<file path="config.mk">
export PLATFORM = ihp-sg13g2
export DESIGN_NAME = sfx_scheduler_flat
export DESIGN_NICKNAME = d
export VERILOG_FILES = /design/src/rtl/sfx_pkg.sv /design/src/rtl/sfx_scheduler_if.sv /design/src/rtl/sfx_cue_rom.sv /design/src/rtl/sfx_scheduler.sv /design/src/flat_wrapper.sv
export SDC_FILE = /design/constraint.sdc
export NUM_CORES = 1
export LEC_CHECK = 0
export BUFFER_PORTS_ARGS = -buffer_cell sg13g2_buf_2
export CORE_MARGIN = 25
export CORE_UTILIZATION = 50
export CTS_CLUSTER_DIAMETER = 30
export CTS_CLUSTER_SIZE = 5
export DETAILED_ROUTE_END_ITERATION = 10
export PLACE_DENSITY = 0.8
export REMOVE_ABC_BUFFERS = 1
export SLEW_MARGIN = 15
export SYNTH_ARGS = -nofsm -noshare
export SYNTH_HDL_FRONTEND = slang
export SYNTH_HIERARCHICAL = 1
export SYNTH_SLANG_ARGS = --single-unit
</file>
<file path="constraint.sdc">
create_clock -name clk -period 2.5 [get_ports clk]
set_input_delay 0.125 -clock clk [delete_from_list [all_inputs] [get_ports clk]]
set_output_delay 0.125 -clock clk [all_outputs]
set_load 0.02 [all_outputs]
</file>
<file path="src/rtl/sfx_pkg.sv">
// Shared definitions for the sound-effect scheduler.
// Cue ids (index 0 = highest priority), FSM state encoding, the cue ROM entry
// layout {last, dur, note}, and small helpers shared by the scheduler and its ROM.
package sfx_pkg;

  localparam int NUM_CUES = 5;
  localparam int NOTE_W   = 6;
  localparam int DUR_W    = 8;
  localparam int STEP_W   = 4;
  localparam int CUE_W    = 3;

  localparam logic [CUE_W-1:0] CUE_WIN   = 3'd0;
  localparam logic [CUE_W-1:0] CUE_LOSE  = 3'd1;
  localparam logic [CUE_W-1:0] CUE_SCORE = 3'd2;
  localparam logic [CUE_W-1:0] CUE_LIFE  = 3'd3;
  localparam logic [CUE_W-1:0] CUE_CLICK = 3'd4;
  localparam logic [CUE_W-1:0] CUE_NONE  = 3'd7;

  localparam logic [NOTE_W-1:0] NOTE_REST = '0;

  typedef struct packed {
    logic              last;
    logic [DUR_W-1:0]  dur;
    logic [NOTE_W-1:0] note;
  } rom_entry_t;

  typedef enum logic [1:0] {
    ST_IDLE = 2'd0,
    ST_LOAD = 2'd1,
    ST_PLAY = 2'd2
  } state_e;

  function automatic rom_entry_t mk_entry(input logic l, input logic [DUR_W-1:0] d,
                                          input logic [NOTE_W-1:0] n);
    rom_entry_t e;
    e.last = l;
    e.dur  = d;
    e.note = n;
    return e;
  endfunction

  // Index of the lowest set bit (highest priority), CUE_NONE when empty.
  function automatic logic [CUE_W-1:0] lowest_set(input logic [NUM_CUES-1:0] v);
    logic [CUE_W-1:0] r;
    r = CUE_NONE;
    for (int i = NUM_CUES - 1; i >= 0; i--) begin
      if (v[i]) r = CUE_W'(i);
    end
    return r;
  endfunction

endpackage

</file>
<file path="src/rtl/sfx_scheduler_if.sv">
// Bus between the game logic (master) and the sound-effect scheduler (slave).
//  tick       note-time strobe        enabled    sound enable
//  req        per-cue event levels    note       note code to tone generator
//  busy       cue in LOAD/PLAY        active_cue playing cue id, 7 when idle
//  cue_done   last-note expiry pulse  cue_abort  preemption pulse
interface sfx_scheduler_if;
  import sfx_pkg::*;

  logic                tick;
  logic                enabled;
  logic [NUM_CUES-1:0] req;
  logic [NOTE_W-1:0]   note;
  logic                busy;
  logic [CUE_W-1:0]    active_cue;
  logic                cue_done;
  logic                cue_abort;

  modport master (output tick, enabled, req,
                  input  note, busy, active_cue, cue_done, cue_abort);
  modport slave  (input  tick, enabled, req,
                  output note, busy, active_cue, cue_done, cue_abort);
endinterface

</file>
<file path="src/rtl/sfx_cue_rom.sv">
// Registered cue table lookup, address {cue_id, step}, one clock of latency.
//  clk, reset  clock and asynchronous active-high reset
//  cue_id      cue being sequenced
//  step        note index within the cue
//  entry       {last, dur, note} for the address presented on the previous clock
// TEST_ROM swaps the click table for a short one containing a zero-duration note.
module sfx_cue_rom
  import sfx_pkg::*;
#(
  parameter bit TEST_ROM = 1'b0
) (
  input  logic              clk,
  input  logic              reset,
  input  logic [CUE_W-1:0]  cue_id,
  input  logic [STEP_W-1:0] step,
  output rom_entry_t        entry
);

  function automatic rom_entry_t lookup(input logic [CUE_W-1:0] c, input logic [STEP_W-1:0] s);
    rom_entry_t e;
    e = mk_entry(1'b1, 8'd1, NOTE_REST);
    case (c)
      CUE_WIN: case (s)
        4'd0:  e = mk_entry(1'b0, 8'd8, 6'd15);
        4'd1:  e = mk_entry(1'b0, 8'd8, 6'd17);
        4'd2:  e = mk_entry(1'b0, 8'd8, 6'd19);
        4'd3:  e = mk_entry(1'b0, 8'd8, 6'd20);
        4'd4:  e = mk_entry(1'b0, 8'd8, 6'd22);
        4'd5:  e = mk_entry(1'b0, 8'd8, 6'd24);
        4'd6:  e = mk_entry(1'b0, 8'd8, 6'd26);
        4'd7:  e = mk_entry(1'b0, 8'd8, 6'd27);
        4'd8:  e = mk_entry(1'b0, 8'd8, 6'd29);
        4'd9:  e = mk_entry(1'b0, 8'd8, 6'd31);
        4'd10: e = mk_entry(1'b0, 8'd8, 6'd34);
        4'd11: e = mk_entry(1'b1, 8'd8, 6'd39);
        default: ;
      endcase
      CUE_LOSE: case (s)
        4'd0: e = mk_entry(1'b0, 8'd20, 6'd24);
        4'd1: e = mk_entry(1'b0, 8'd20, 6'd22);
        4'd2: e = mk_entry(1'b0, 8'd20, 6'd20);
        4'd3: e = mk_entry(1'b0, 8'd20, 6'd19);
        4'd4: e = mk_entry(1'b0, 8'd20, 6'd17);
        4'd5: e = mk_entry(1'b1, 8'd20, 6'd15);
        default: ;
      endcase
      CUE_SCORE: case (s)
        4'd0: e = mk_entry(1'b0, 8'd30, 6'd15);
        4'd1: e = mk_entry(1'b0, 8'd30, 6'd22);
        4'd2: e = mk_entry(1'b0, 8'd30, 6'd19);
        4'd3: e = mk_entry(1'b1, 8'd30, 6'd25);
        default: ;
      endcase
      CUE_LIFE: case (s)
        4'd0: e = mk_entry(1'b0, 8'd15, 6'd36);
        4'd1: e = mk_entry(1'b0, 8'd15, 6'd34);
        4'd2: e = mk_entry(1'b0, 8'd15, 6'd31);
        4'd3: e = mk_entry(1'b0, 8'd15, 6'd29);
        4'd4: e = mk_entry(1'b0, 8'd15, 6'd27);
        4'd5: e = mk_entry(1'b1, 8'd15, 6'd24);
        default: ;
      endcase
      CUE_CLICK: begin
        if (TEST_ROM) begin
          case (s)
            4'd0: e = mk_entry(1'b0, 8'd0, 6'd15);
            4'd1: e = mk_entry(1'b1, 8'd2, 6'd16);
            default: ;
          endcase
        end else begin
          case (s)
            4'd0: e = mk_entry(1'b0, 8'd30, 6'd15);
            4'd1: e = mk_entry(1'b0, 8'd20, 6'd16);
            4'd2: e = mk_entry(1'b0, 8'd20, 6'd17);
            4'd3: e = mk_entry(1'b1, 8'd30, 6'd19);
            default: ;
          endcase
        end
      end
      default: ;
    endcase
    return e;
  endfunction

  rom_entry_t entry_d;

  // The final step index is always terminal so the step counter can never wrap.
  always_comb begin
    entry_d = lookup(cue_id, step);
    if (&step) entry_d.last = 1'b1;
  end

  always_ff @(posedge clk or posedge reset) begin
    if (reset) entry <= '0;
    else       entry <= entry_d;
  end

endmodule

</file>
<file path="src/rtl/sfx_scheduler.sv">
// Sound-effect scheduler: arbitrates cue requests onto one buzzer and sequences
// the granted cue's notes from the cue ROM.
//  clk, reset  clock and asynchronous active-high reset
//  bus         slave side of sfx_scheduler_if (tick, enabled, req in;
//              note, busy, active_cue, cue_done, cue_abort out)
// Cues in PREEMPT_MASK abort a lower-priority active cue on the next tick; all
// other requests wait in a one-flag-per-cue pending register.
module sfx_scheduler
  import sfx_pkg::*;
#(
  parameter logic [NUM_CUES-1:0] PREEMPT_MASK = 5'b00011,
  parameter bit                  TEST_ROM     = 1'b0
) (
  input  logic            clk,
  input  logic            reset,
  sfx_scheduler_if.slave  bus
);

  state_e              state_q, state_d;
  logic [NUM_CUES-1:0] prev_req_q;
  logic [NUM_CUES-1:0] pending_q, pending_d;
  logic [NUM_CUES-1:0] req_rise, grant;
  logic [STEP_W-1:0]   step_q, step_d;
  logic [CUE_W-1:0]    cue_q, cue_d;
  logic [NOTE_W-1:0]   note_q, note_d;
  logic [DUR_W-1:0]    dur_q, dur_d;
  logic                last_q, last_d;
  logic                done_q, done_d;
  logic                abort_q, abort_d;
  logic [CUE_W-1:0]    winner, pre_winner;
  logic                preempt;
  rom_entry_t          rom_q;

  // The ROM is addressed with the next cue/step so its registered output is
  // valid for the current cue/step while the FSM sits in LOAD.
  sfx_cue_rom #(.TEST_ROM(TEST_ROM)) u_rom (
    .clk    (clk),
    .reset  (reset),
    .cue_id (cue_d),
    .step   (step_d),
    .entry  (rom_q)
  );

  assign req_rise   = bus.req & ~prev_req_q;
  assign winner     = lowest_set(pending_q);
  assign pre_winner = lowest_set(pending_q & PREEMPT_MASK);
  assign preempt    = (pre_winner != CUE_NONE) && (pre_winner < cue_q);

  always_comb begin
    state_d   = state_q;
    step_d    = step_q;
    cue_d     = cue_q;
    note_d    = note_q;
    dur_d     = dur_q;
    last_d    = last_q;
    done_d    = 1'b0;
    abort_d   = 1'b0;
    grant     = '0;
    pending_d = '0;
    if (!bus.enabled) begin
      // Silent flush: no done/abort pulse, queued requests discarded.
      state_d = ST_IDLE;
      cue_d   = CUE_NONE;
      step_d  = '0;
      note_d  = NOTE_REST;
      dur_d   = '0;
      last_d  = 1'b0;
    end else begin
      case (state_q)
        ST_IDLE: begin
          if (bus.tick && |pending_q) begin
            state_d = ST_LOAD;
            cue_d   = winner;
            step_d  = '0;
            grant   = NUM_CUES'(1) << winner;
          end
        end
        ST_LOAD: begin
          if (bus.tick && preempt) begin
            abort_d = 1'b1;
            cue_d   = pre_winner;
            step_d  = '0;
            grant   = NUM_CUES'(1) << pre_winner;
          end else begin
            state_d = ST_PLAY;
            note_d  = rom_q.note;
            dur_d   = (rom_q.dur == '0) ? DUR_W'(1) : rom_q.dur;
            last_d  = rom_q.last;
          end
        end
        ST_PLAY: begin
          if (bus.tick) begin
            // Final-note expiry wins over a preempt on the same tick.
            if (dur_q == DUR_W'(1) && last_q) begin
              state_d = ST_IDLE;
              note_d  = NOTE_REST;
              done_d  = 1'b1;
              cue_d   = CUE_NONE;
              step_d  = '0;
            end else if (preempt) begin
              state_d = ST_LOAD;
              abort_d = 1'b1;
              cue_d   = pre_winner;
              step_d  = '0;
              grant   = NUM_CUES'(1) << pre_winner;
            end else if (dur_q == DUR_W'(1)) begin
              state_d = ST_LOAD;
              step_d  = step_q + STEP_W'(1);
            end else begin
              dur_d = dur_q - DUR_W'(1);
            end
          end
        end
        default: state_d = ST_IDLE;
      endcase
      // A fresh edge in the grant cycle keeps its pending bit set.
      pending_d = (pending_q & ~grant) | req_rise;
    end
  end

  always_ff @(posedge clk or posedge reset) begin
    if (reset) begin
      state_q    <= ST_IDLE;
      prev_req_q <= '1;
      pending_q  <= '0;
      step_q     <= '0;
      cue_q      <= CUE_NONE;
      note_q     <= NOTE_REST;
      dur_q      <= '0;
      last_q     <= 1'b0;
      done_q     <= 1'b0;
      abort_q    <= 1'b0;
    end else begin
      state_q    <= state_d;
      prev_req_q <= bus.req;
      pending_q  <= pending_d;
      step_q     <= step_d;
      cue_q      <= cue_d;
      note_q     <= note_d;
      dur_q      <= dur_d;
      last_q     <= last_d;
      done_q     <= done_d;
      abort_q    <= abort_d;
    end
  end

  assign bus.note       = note_q;
  assign bus.busy       = (state_q != ST_IDLE);
  assign bus.active_cue = cue_q;
  assign bus.cue_done   = done_q;
  assign bus.cue_abort  = abort_q;

endmodule

</file>
<file path="src/flat_wrapper.sv">
// flat-port wrapper written by rule: the top's interface ports become plain ports
module sfx_scheduler_flat import sfx_pkg::*;
#(
  parameter logic [NUM_CUES-1:0] PREEMPT_MASK = 5'b00011,
  parameter bit                  TEST_ROM     = 1'b0
)
  (clk, reset, bus_tick, bus_enabled, bus_req, bus_note, bus_busy, bus_active_cue, bus_cue_done, bus_cue_abort);
  sfx_scheduler_if bus_i ();
  input  logic clk;
  input  logic reset;
  input wire logic [$bits(bus_i.tick)-1:0] bus_tick;
  input wire logic [$bits(bus_i.enabled)-1:0] bus_enabled;
  input wire logic [$bits(bus_i.req)-1:0] bus_req;
  output wire logic [$bits(bus_i.note)-1:0] bus_note;
  output wire logic [$bits(bus_i.busy)-1:0] bus_busy;
  output wire logic [$bits(bus_i.active_cue)-1:0] bus_active_cue;
  output wire logic [$bits(bus_i.cue_done)-1:0] bus_cue_done;
  output wire logic [$bits(bus_i.cue_abort)-1:0] bus_cue_abort;
  assign bus_i.tick = bus_tick;
  assign bus_i.enabled = bus_enabled;
  assign bus_i.req = bus_req;
  assign bus_note = bus_i.note;
  assign bus_busy = bus_i.busy;
  assign bus_active_cue = bus_i.active_cue;
  assign bus_cue_done = bus_i.cue_done;
  assign bus_cue_abort = bus_i.cue_abort;
  sfx_scheduler #(.PREEMPT_MASK(PREEMPT_MASK), .TEST_ROM(TEST_ROM)) u_core (.clk(clk), .reset(reset), .bus(bus_i));
endmodule
</file>
# Yosys cells after proc, flatten, opt, wreduce, memory -nomap -nowiden
# Index checks and enable logic that the tools add are counted.
# op_classes
add_sub_neg,2
magnitude_cmp,1
eq_ne,30
shifts,2
muxes,71
bitwise_logic,5
reduce_logical,15
# op_table
cell,n
one-hot mux 15 bit (12 select lines),1
one-hot mux 15 bit (6 select lines),2
one-hot mux 15 bit (4 select lines),2
one-hot mux 15 bit (5 select lines),1
2-to-1 mux 8 bit,7
2-to-1 mux 3 bit,12
2-to-1 mux 5 bit,7
2-to-1 mux 4 bit,7
2-to-1 mux 6 bit,4
"!= test 3 bit, second input constant",6
"equality test 4 x 3 -> 1 bit, second input constant",4
"equality test 4 bit, second input constant",4
2-to-1 mux 2 bit,8
one-hot mux 8 bit (2 select lines),1
one-hot mux 5 bit (3 select lines),1
2-to-1 mux 1 bit,13
one-hot mux 4 bit (3 select lines),1
one-hot mux 6 bit (2 select lines),1
AND reduction 4 bit,3
bitwise AND 5 bit,2
inverter 5 bit,2
"left shift 1 x 3 -> 5 bit, first input constant",2
one-hot mux 3 bit (3 select lines),1
"equality test 4 x 2 -> 1 bit, second input constant",2
27 further kinds,32
# totals
reg_bits,51
input_bits,9
out_inout_bits,12
word_cells,139

# Logic depth before layout (Yosys ltp)
# Gate-level depths: netlist (run 1).
# depth
word_depth,13
ltp_mapped,13
mapped_depth_nobuf,10

# Hierarchy
# Netlist (run 1), hierarchy kept.
# modules_own_cells
mod,n_inst,cells_per_inst,area_per_inst_um2,seq_area_each_um2
sfx_scheduler,1,265,3851.7,1763.6
sfx_cue_rom,1,147,1906.6,587.9

# Worst setup path before layout (run 1)
# OpenSTA, ideal clock, no wires.
# synth_path
path_type,register -> register
from,register u_core.dur_q[3]
to,register u_core/u_rom/entry[1] (netlist bit)
setup_ns,0.121
arrival_time_ns,1.615
t_required_ns,2.379
slack_ns,0.764
path_stages_with_launch,11
n_path_buf,1
synth_period_minus_slack_ns,1.736
cell_sequence,dfrbpq_1 nor4_2 nand4_1 o21ai_1 nor2_1 or3_1 buf_8 o21ai_1 xnor2_1 nand4_1 nand3_1
# synth_lines
item,line,text
"start, declared",sfx_scheduler.sv:26,"logic [DUR_W-1:0] dur_q, dur_d;"
"start signal, assigned",sfx_scheduler.sv:140,dur_q <= dur_d;
"end signal, assigned",sfx_cue_rom.sv:95,else entry <= entry_d;
"end, declared",sfx_cue_rom.sv:16,output rom_entry_t entry

==> results of run 1 <==
[per-stage QoR]
stage                     area [um2]  setup WS, ns  std cells  power [mW]  hold WS, ns
final                           6070         0.275        452        1.84        0.108
after global routing            6070        0.0637        452        1.93       0.0974
after CTS                       6000         0.316        448        1.84     0.000414
after detailed placement        5850         0.334        438        1.55        0.247
after global placement          5850         0.356        438        1.55        0.244
after floorplan                 5420         0.538        384        1.44        0.176
[synthesized netlist by cell type, types with 2 or more instances]
| cell type | n | area share [%] |
|---|---|---|
| inv_1 | 18 | 1.7 |
| and2_1 | 11 | 1.7 |
| or3_1 | 5 | 1.1 |
| nor2_2 | 4 | 0.76 |
| a21oi_1 | 49 | 7.7 |
| nor4_1 | 4 | 0.76 |
| a21o_1 | 15 | 3.3 |
| a221oi_1 | 3 | 0.76 |
| o21ai_1 | 54 | 8.5 |
| dfrbpq_1 | 48 | 41 |
| buf_2 | 4 | 0.63 |
| nand3_1 | 11 | 1.7 |
| nor2_1 | 29 | 3.7 |
| nor2b_2 | 2 | 0.44 |
| a22oi_1 | 17 | 3.2 |
| nor3_1 | 9 | 1.4 |
| buf_8 | 6 | 2.5 |
| nand2_1 | 47 | 5.9 |
| or2_1 | 6 | 0.95 |
| buf_1 | 16 | 2.0 |
| nand4_1 | 16 | 3.0 |
| inv_2 | 4 | 0.50 |
| nand2b_1 | 13 | 2.0 |
| nor2b_1 | 4 | 0.63 |
| and4_1 | 3 | 0.76 |
| buf_4 | 4 | 1.0 |
| and3_1 | 2 | 0.44 |
[flip-flops by register name, indices dropped and copies added (netlist names)]
| register | flops |
|---|---|
| u_core/u_rom/entry | 12 |
| u_core/dur_q | 8 |
| u_core/bus.note | 6 |
| u_core/pending_q | 5 |
| u_core/prev_req_q | 5 |
| u_core/step_q | 4 |
| u_core/bus.active_cue | 3 |
| u_core/state_q | 2 |
| u_core/bus.cue_abort | 1 |
| u_core/bus.cue_done | 1 |
| u_core/last_q | 1 |
[cells by family after synthesis]
group	share of synthesized area [%]
AO/OA/AOI/OAI	23.7
XOR/XNOR	0.252
buffers and inverters	8.51
flip-flops	40.8
multiplexers	0.315
other	0.126
AND/OR/NAND/NOR	26.2
[path summary, 6_finish.rpt]
check	from	end	slack (ns)
worst max-delay path	u_core/dur_q[3]$_DFFE_PP0P_	u_core/u_rom/entry[3]$_DFF_PP0_	0.27
worst min-delay path	bus_enabled	u_core/pending_q[0]$_DFF_PP0_	0.11
worst max register to register	u_core/dur_q[3]$_DFFE_PP0P_	u_core/u_rom/entry[3]$_DFF_PP0_	0.27
worst min register to register	u_core/u_rom/entry[14]$_DFF_PP0_	u_core/last_q$_DFFE_PP0P_	0.28
max in group asynchronous	reset	u_core/bus.active_cue[0]$_DFF_PP1_	1.69
min in group asynchronous	reset	u_core/u_rom/entry[4]$_DFF_PP0_	0.18
[where the power goes]
part	switching (mW)	internal (mW)	total, mW
Combinational	0.243	0.146	0.389
Sequential	0.0314	1.13	1.16
Clock	0.159	0.132	0.291
[layout make-up]
type | count | area (um2)
fillers | 649 | 5210
multi-input cells | 310 | 2910
flip-flops and latches | 48 | 2350
repair buffers | 59 | 513
inverters | 23 | 138
clock buffers | 9 | 131
tie cells | 3 | 21.8
[worst max-delay path, cell delays in order (launching register included)]
cell	delay, ns
dfrbpq_1	0.23
nor4_2	0.32
nand4_1	0.37
o21ai_1	0.17
nor2_1	0.06
or3_1	0.19
buf_1	0.15
buf_1	0.10
nand2b_1	0.16
o21ai_1	0.13
a221oi_1	0.09
o21ai_1	0.12
[metal layers]
metal   track usage (%)  vias up
Metal1                -     1558
Metal2             15.7     1423
Metal3             8.72      126
Metal4                0        2
Metal5                0        -
==> flow_metrics.py, run 1 <==
metrics = {
    "detailed_routing": {
        "drtAntennaViolNets": 0,
        "dr_wl_metal3_mm": 4.33,
        "drt_wl_total_mm": 10.3,
        "top_layer_used": "Metal5",
        "drc_errors": 0,
        "dr_wl_metal4_um": 548,
        "vias": 3109,
        "wl_metal2_mm": 5.37,
        "viasPerCell": 6.88,
        "wl_per_cell_um": 22.7,
        "drt_pre_antenna_iters": 4,
        "dr.first_iter.drc_count": 188,
    },
    "setup_path": {
        "cp-end-kind": "flop",
        "worstSetupPathType": "reg2reg",
        "critPathArrivalTime_ns": 2.32,
        "cp_max_fo": 8,
        "critPathLaunchType": "flop",
        "required_ns": 2.59,
        "reg2regPathDepth": 11,
    },
    "clocking": {
        "clock_path_buffers": 2,
        "postCtsSetupRepairBufs": 0,
        "cts_resized": 0,
        "clockRootBuffer": "buf_4",
        "cts_made_buffers": 9,
        "cts.htree.levels": 3,
        "path_clk_slew_ns": 0.05,
        "cts_hold_buf": 1,
        "tritoncts": "done",
        "cts_sinks": 48,
        "clk_latency_ns": 0.23,
    },
    "logic_synthesis": {
        "syn_inst": 412,
        "yosys_warnings": 5,
        "synth_ff_type": "dfrbpq_1",
        "synth_seq_cells": 48,
        "ys_seq_area_share_pct": 40.8,
        "syn_area_um2": 5760,
        "synth.avg_cell_area_um2": 14.0,
        "yosysUniqueCellTypes": 35,
    },
    "floorplan": {
        "die_w_um": 157,
        "start_util_pct": 51.1,
        "taps": 0,
        "die_h_um": 157,
        "row_count": 28,
        "ios": 21,
        "fp.dieArea_um2": 24700,
        "core_um2": 11300,
    },
    "sta": {
        "max_slew_margin_pct": 81.1,
        "worst_slew_pin_slew_ns": 0.474,
        "min_period_over_period_pct": 89.0,
        "finalHoldViolations": 0,
        "grt_setup_unrepaired": "false",
        "clock.fmax_mhz": 449,
        "slew_violations": 0,
        "clock_skew_ns": 0.00645,
        "fin_setup_tns_ns": 0,
        "period_needed_ns": 2.23,
        "drv_fanout": 0,
        "setup_viol": 0,
    },
    "global_route": {
        "grt_remaining_overflow": 0,
        "grt_use_total_pct": 5.89,
        "grt_pass1_vias": 2930,
        "grt_max_degree": 9,
        "antenna_found_initial": 0,
        "grt_pass1_wl_mm": 17.0,
    },
    "finish": {
        "num_antenna_cells": 0,
        "final_common_cell": "o21ai_1",
        "finish.utilization_pct": 53.8,
        "layout-drive-gt1-share_pct": 9.96,
        "fin_nets": 463,
        "syn2layout_area_growth_pct": 5.32,
        "final_cell_mix": "o21ai_1, a21oi_1, dfrbpq_1",
    },
    "run_status": {
        "status": "complete, no violations",
    },
    "pwr": {
        "peakVddDrop_mv": 3.42,
        "p_leak_nw": 354,
        "powerDensity_nw_per_um2": 304,
    },
    "place": {
        "hpwl_mm": 7.88,
        "place.gp.congestion": 0.526,
        "port_buffers": 20,
    },
    "min_path": {
        "hold_path_class": "in2reg",
        "whs_path_depth": 3,
    },
    "job": {
        "maxCapViolCount": 0,
    },
}
(Power assumes the default switching activity.)
==> inputs of run 2 (changes only) <==
--- a/config.mk
+++ b/config.mk
@@ -11,7 +11,7 @@
 export CTS_CLUSTER_DIAMETER = 30
 export CTS_CLUSTER_SIZE = 5
 export DETAILED_ROUTE_END_ITERATION = 10
-export PLACE_DENSITY = 0.8
+export PLACE_DENSITY = 0.83
 export REMOVE_ABC_BUFFERS = 1
 export SLEW_MARGIN = 15
 export SYNTH_ARGS = -nofsm -noshare
==> constraint.sdc (replaced) <==
create_clock -name clk -period 1.8 [get_ports clk]
set_input_delay 0.09 -clock clk [delete_from_list [all_inputs] [get_ports clk]]
set_output_delay 0.09 -clock clk [all_outputs]
set_load 0.02 [all_outputs]
==> flow_metrics.py, run 2 (synthesis gave the netlist of run 1 again) <==
metrics = {
    "setup_path": {
        "cpPeakStageDelay_ns": 0.26,
        "cp-startpoint": "u_core/dur_q[2]$_DFFE_PP0P_",
        "cp-end-kind": "flop",
        "slowest_stage": "or3_2",
        "regToRegSetupSlack_ns": -0.02,
        "reg2regPathDepth": 11,
        "cp_max_fo": 7,
        "critPathLaunchType": "flop",
        "worstSetupPathType": "reg2reg",
        "regToRegEndpoint": "u_core/u_rom/entry[1]$_DFF_PP0_",
        "reg2reg_from": "u_core/dur_q[2]$_DFFE_PP0P_",
        "crit_end": "u_core/u_rom/entry[1]$_DFF_PP0_",
        "required_ns": 1.91,
        "critPathArrivalTime_ns": 1.93,
        "crit_chain": "nor2_1, nand4_1, buf_2, o21ai_1, nor2_1, or3_2, buf_2, o21ai_1, xnor2_1, nand4_1, nand3_1",
    },
    "detailed_routing": {
        "wl_per_cell_um": 23.9,
        "drt_pre_antenna_iters": 5,
        "drtAntennaViolNets": 0,
        "vias": 3480,
        "viasPerCell": 6.92,
        "dr.first_iter.drc_count": 349,
        "drc_errors": 0,
        "drt_wl_total_mm": 12.0,
    },
    "finish": {
        "layout-drive-gt1-share_pct": 15.9,
        "num_antenna_cells": 0,
        "final_common_cell": "buf_1",
        "syn2layout_area_growth_pct": 14.5,
        "fin_nets": 514,
        "largest_register_ffs": 12,
        "final_cell_mix": "buf_1, o21ai_1, a21oi_1",
        "largest-register": "u_core/u_rom/entry",
        "fillers": 601,
        "design_area_um2": 6590,
        "finish.utilization_pct": 58.5,
    },
    "place": {
        "port_buffers": 20,
        "place_ws_ns": -0.0210,
        "hpwl_mm": 8.88,
        "placed_area_um2": 6130,
        "place.gp.congestion": 0.494,
    },
    "sta": {
        "drv_fanout": 0,
        "worst_slew_pin_slew_ns": 0.275,
        "grt_setup_unrepaired": "true",
        "slew_violations": 0,
        "max_slew_margin_pct": 89.1,
        "period_needed_ns": 1.82,
        "min_period_over_period_pct": 101,
        "clock_skew_ns": 0.00479,
        "setup_ws_ns": -0.0234,
        "setup_viol": 1,
        "clock.fmax_mhz": 548,
        "finalHoldViolations": 0,
        "holdWs_ns": 0.153,
    },
    "global_route": {
        "grt_remaining_overflow": 0,
        "grt_max_degree": 9,
        "antenna_found_initial": 0,
        "grt_pass1_vias": 3208,
        "grt_use_total_pct": 6.65,
        "grt_pass1_wl_mm": 19.0,
    },
    "floorplan": {
        "core_um2": 11300,
        "die_w_um": 157,
        "row_count": 28,
        "ios": 21,
        "taps": 0,
        "die_h_um": 157,
        "start_util_pct": 51.1,
        "fp.dieArea_um2": 24700,
    },
    "clocking": {
        "cts_sinks": 48,
        "clockRootBuffer": "buf_4",
        "clock_path_buffers": 2,
        "tritoncts": "done",
        "path_clk_slew_ns": 0.05,
        "cts_made_buffers": 9,
        "cts.htree.levels": 3,
        "clk_latency_ns": 0.23,
    },
    "run_status": {
        "status": "finished with violations",
        "violations": "setup timing",
    },
    "pwr": {
        "p_leak_nw": 330,
        "powerDensity_nw_per_um2": 402,
        "peakVddDrop_mv": 3.79,
        "power.total_mw": 2.65,
    },
    "job": {
        "maxCapViolCount": 0,
    },
    "min_path": {
        "hold_path_class": "in2async",
    },
}
## run 2: cell types whose count changed in the layout (fill, tap and decap cells not counted), sizes merged
cell,previous run,this run
buf,63,114
## run 2: worst min path at each step
stage / to / slack, ns
after global placement: u_core/prev_req_q[3]$_DFF_PP1_ / 0.21
after detailed placement: u_core/prev_req_q[3]$_DFF_PP1_ / 0.21
after global routing: u_core/u_rom/entry[5]$_DFF_PP0_ / 0.15
final: u_core/u_rom/entry[5]$_DFF_PP0_ / 0.15
after floorplan: u_core/prev_req_q[0]$_DFF_PP1_ / 0.14
after CTS: u_core/u_rom/entry[5]$_DFF_PP0_ / 0.14
## run 2: routing by layer
metal	GRT usage, %	wire length (um)	vias up
Metal5	0	21	-
Metal4	0.527	949	6
Metal3	9.56	4780	205
Metal2	17.5	6250	1609
Metal1	-	-	1660
## run 2: area by class of cell
class | instances | area [um2] | share of cell area [%]
Timing Repair Buffer | 110 | 963 | 14.6
Clock buffer | 9 | 131 | 1.98
Tie cell | 3 | 21.8 | 0.330
Sequential cell | 48 | 2360 | 35.7
Multi-Input combinational cell | 310 | 2980 | 45.2
Inverter | 23 | 142 | 2.15
## run 2: worst max-delay path, delay by kind of cell (launching register included)
family | cells | cell delay (ns)
AO/OA/AOI/OAI | 2 | 0.24
AND/OR/NAND/NOR | 6 | 0.84
flip-flops | 1 | 0.22
XOR/XNOR | 1 | 0.13
buffers and inverters | 2 | 0.26
## run 2: what timing repair did
action                                  CTS  global route
setup buffers                             1            17
hold endpoints to repair                  5             0
endpoints found under the setup margin    5            12
pin swaps                                 3            23
hold buffers                              5             0
gates resized for setup                   5            29
## run 2: metrics by stage
| stage | instances | TNS, ns |
|---|---|---|
| final | 503 | -0.0234 |
| after global routing | 503 | -0.880 |
| after CTS | 487 | 0 |
| after detailed placement | 472 | -0.0342 |
| after global placement | 472 | 0 |
| after floorplan | 384 | -1.37 |
## run 2: power by group
group | total [mW] | switching [mW] | internal [mW]
Clock | 0.407 | 0.223 | 0.184
Sequential | 1.61 | 0.0413 | 1.57
Combinational | 0.634 | 0.379 | 0.255
Total | 2.65 | 0.643 | 2.01
==> inputs of run 3 (changes only) <==
--- a/config.mk
+++ b/config.mk
@@ -8,6 +8,7 @@
 export BUFFER_PORTS_ARGS = -buffer_cell sg13g2_buf_2
 export CORE_MARGIN = 25
 export CORE_UTILIZATION = 50
+export CTS_BUF_LIST = sg13g2_buf_8 sg13g2_buf_16
 export CTS_CLUSTER_DIAMETER = 30
 export CTS_CLUSTER_SIZE = 5
 export DETAILED_ROUTE_END_ITERATION = 10
==> flow_metrics.py, run 3 (synthesis gave the netlist of run 1 again) <==
metrics = {
    "run_status": {
        "status": "finished with violations",
        "violations": "setup timing",
    },
    "floorplan": {
        "row_count": 28,
        "core_um2": 11300,
        "taps": 0,
        "start_util_pct": 51.1,
        "die_h_um": 157,
        "ios": 21,
        "fp.dieArea_um2": 24700,
        "die_w_um": 157,
    },
    "detailed_routing": {
        "drt_pre_antenna_iters": 4,
        "wl_per_cell_um": 24.1,
        "dr_wl_metal3_mm": 4.71,
        "dr_wl_metal4_mm": 1.10,
        "drtAntennaViolNets": 0,
        "dr.first_iter.drc_count": 299,
        "drc_errors": 0,
        "wl_metal2_mm": 6.18,
        "drt_wl_total_mm": 12.0,
        "vias": 3474,
        "viasPerCell": 6.98,
    },
    "finish": {
        "syn2layout_area_growth_pct": 15.1,
        "final_cell_mix": "buf_1, o21ai_1, a21oi_1, nand2_1, dfrbpq_1",
        "largest-register": "u_core/u_rom/entry",
        "final_common_cell": "buf_1",
        "layout-drive-gt1-share_pct": 17.3,
        "num_antenna_cells": 0,
        "fin_cells": 498,
        "fin_nets": 509,
        "largest_register_ffs": 12,
    },
    "global_route": {
        "antenna_found_initial": 0,
        "grt_max_degree": 9,
        "grt_pass1_wl_mm": 18.8,
        "grt_remaining_overflow": 0,
        "grt_use_total_pct": 6.64,
        "grt_pass1_vias": 3135,
    },
    "sta": {
        "slew_violations": 0,
        "holdWs_ns": 0.0292,
        "worst_slew_pin_slew_ns": 0.274,
        "fin_setup_tns_ns": -0.00218,
        "finalHoldViolations": 0,
        "period_needed_ns": 1.80,
        "setup_ws_ns": -0.00218,
        "max_slew_margin_pct": 89.1,
        "clock_skew_ns": 0.00363,
        "clock.fmax_mhz": 555,
        "min_period_over_period_pct": 100,
        "setup_viol": 1,
        "drv_fanout": 0,
        "grt_setup_unrepaired": "true",
    },
    "pwr": {
        "power.total_mw": 2.88,
        "peakVddDrop_mv": 6.66,
        "powerDensity_nw_per_um2": 435,
        "p_leak_nw": 328,
    },
    "clocking": {
        "clockRootBuffer": "buf_8",
        "clk_latency_ns": 0.18,
        "clock_path_buffers": 2,
        "cts_sinks": 48,
        "path_clk_slew_ns": 0.03,
        "cts.htree.levels": 3,
        "cts_made_buffers": 9,
        "tritoncts": "done",
    },
    "place": {
        "place.gp.congestion": 0.494,
        "hpwl_mm": 8.88,
        "dp.cells": 472,
        "port_buffers": 20,
    },
    "setup_path": {
        "worstSetupPathType": "reg2reg",
        "required_ns": 1.85,
        "crit_chain": "nor4_2, buf_2, nand4_1, nand4_1, nor4_2, or3_2, or2_2, buf_1, a21oi_2, a22oi_1, a21oi_1",
        "critPathLaunchType": "flop",
        "path_buf_inv": 2,
        "cp_max_fo": 7,
        "slowest_stage": "or3_2",
        "crit_family": "simple AND/OR/NAND/NOR gates",
        "cpPeakStageDelay_ns": 0.24,
        "cp-end-kind": "flop",
        "critPathArrivalTime_ns": 1.85,
    },
    "min_path": {
        "hold_path_class": "in2reg",
    },
    "job": {
        "maxCapViolCount": 0,
    },
}
run 3: worst paths after layout:
kind,start,slack (ns),cells past startpoint,endpoint
max in group asynchronous,reset,0.98,4,u_core/bus.cue_abort$_DFF_PP0_
hold / removal,bus_req[3],0.03,2,u_core/prev_req_q[3]$_DFF_PP1_
hold reg to reg,u_core/prev_req_q[3]$_DFF_PP1_,0.28,2,u_core/pending_q[3]$_DFF_PP0_
setup / recovery,u_core/dur_q[3]$_DFFE_PP0P_,-0.002,11,u_core/u_rom/entry[9]$_DFF_PP0_
min in group asynchronous,reset,0.21,2,u_core/u_rom/entry[5]$_DFF_PP0_
setup reg to reg,u_core/dur_q[3]$_DFFE_PP0P_,-0.002,11,u_core/u_rom/entry[9]$_DFF_PP0_
run 3: routing by layer:
metal / up-vias / global-route usage [%] / part of all wire, %
Metal4: 2 / 0.169 / 9.2
Metal3: 235 / 9.34 / 39
Metal5: - / 0 / 0.092
Metal2: 1585 / 18.1 / 52
Metal1: 1652 / - / -
run 3: through the flow:
stage / instance area [um2] / util (%) / setup WS (ns)
after floorplan: 5420 / - / -0.162
after global placement: 6130 / 54.4 / 0.0132
after detailed placement: 6130 / 54.4 / -0.0210
after CTS: 6370 / 56.5 / 0.00619
after global routing: 6630 / 58.8 / -0.104
final: 6630 / 58.8 / -0.00218
run 3: power by group:
part	total, mW	switching [mW]	internal [mW]
combinational	0.637	0.383	0.254
sequential	1.62	0.0410	1.58
clock	0.630	0.262	0.367
total	2.88	0.686	2.20
run 3: timing repair:
action	CTS	global route
gates resized for setup	4	37
setup buffers	1	17
pin swaps	2	25
setup endpoints to repair	4	12
hold buffers	0	0
run 3: worst register-to-register path, stage by stage, from the launching register on:
cell	delay (ns)
dfrbpq_1	0.18
nor4_2	0.22
buf_2	0.14
nand4_1	0.16
nand4_1	0.11
nor4_2	0.05
or3_2	0.24
or2_2	0.21
buf_1	0.09
a21oi_2	0.06
a22oi_1	0.13
a21oi_1	0.10
run 3: cell type report:
class                      count  area (um2)
tie                            3        21.8
multi-input combinational    310        3010
sequential                    48        2360
fill                         600        4650
inverter                      23         145
clock buffer                   9         212
timing repair buffer         105         882
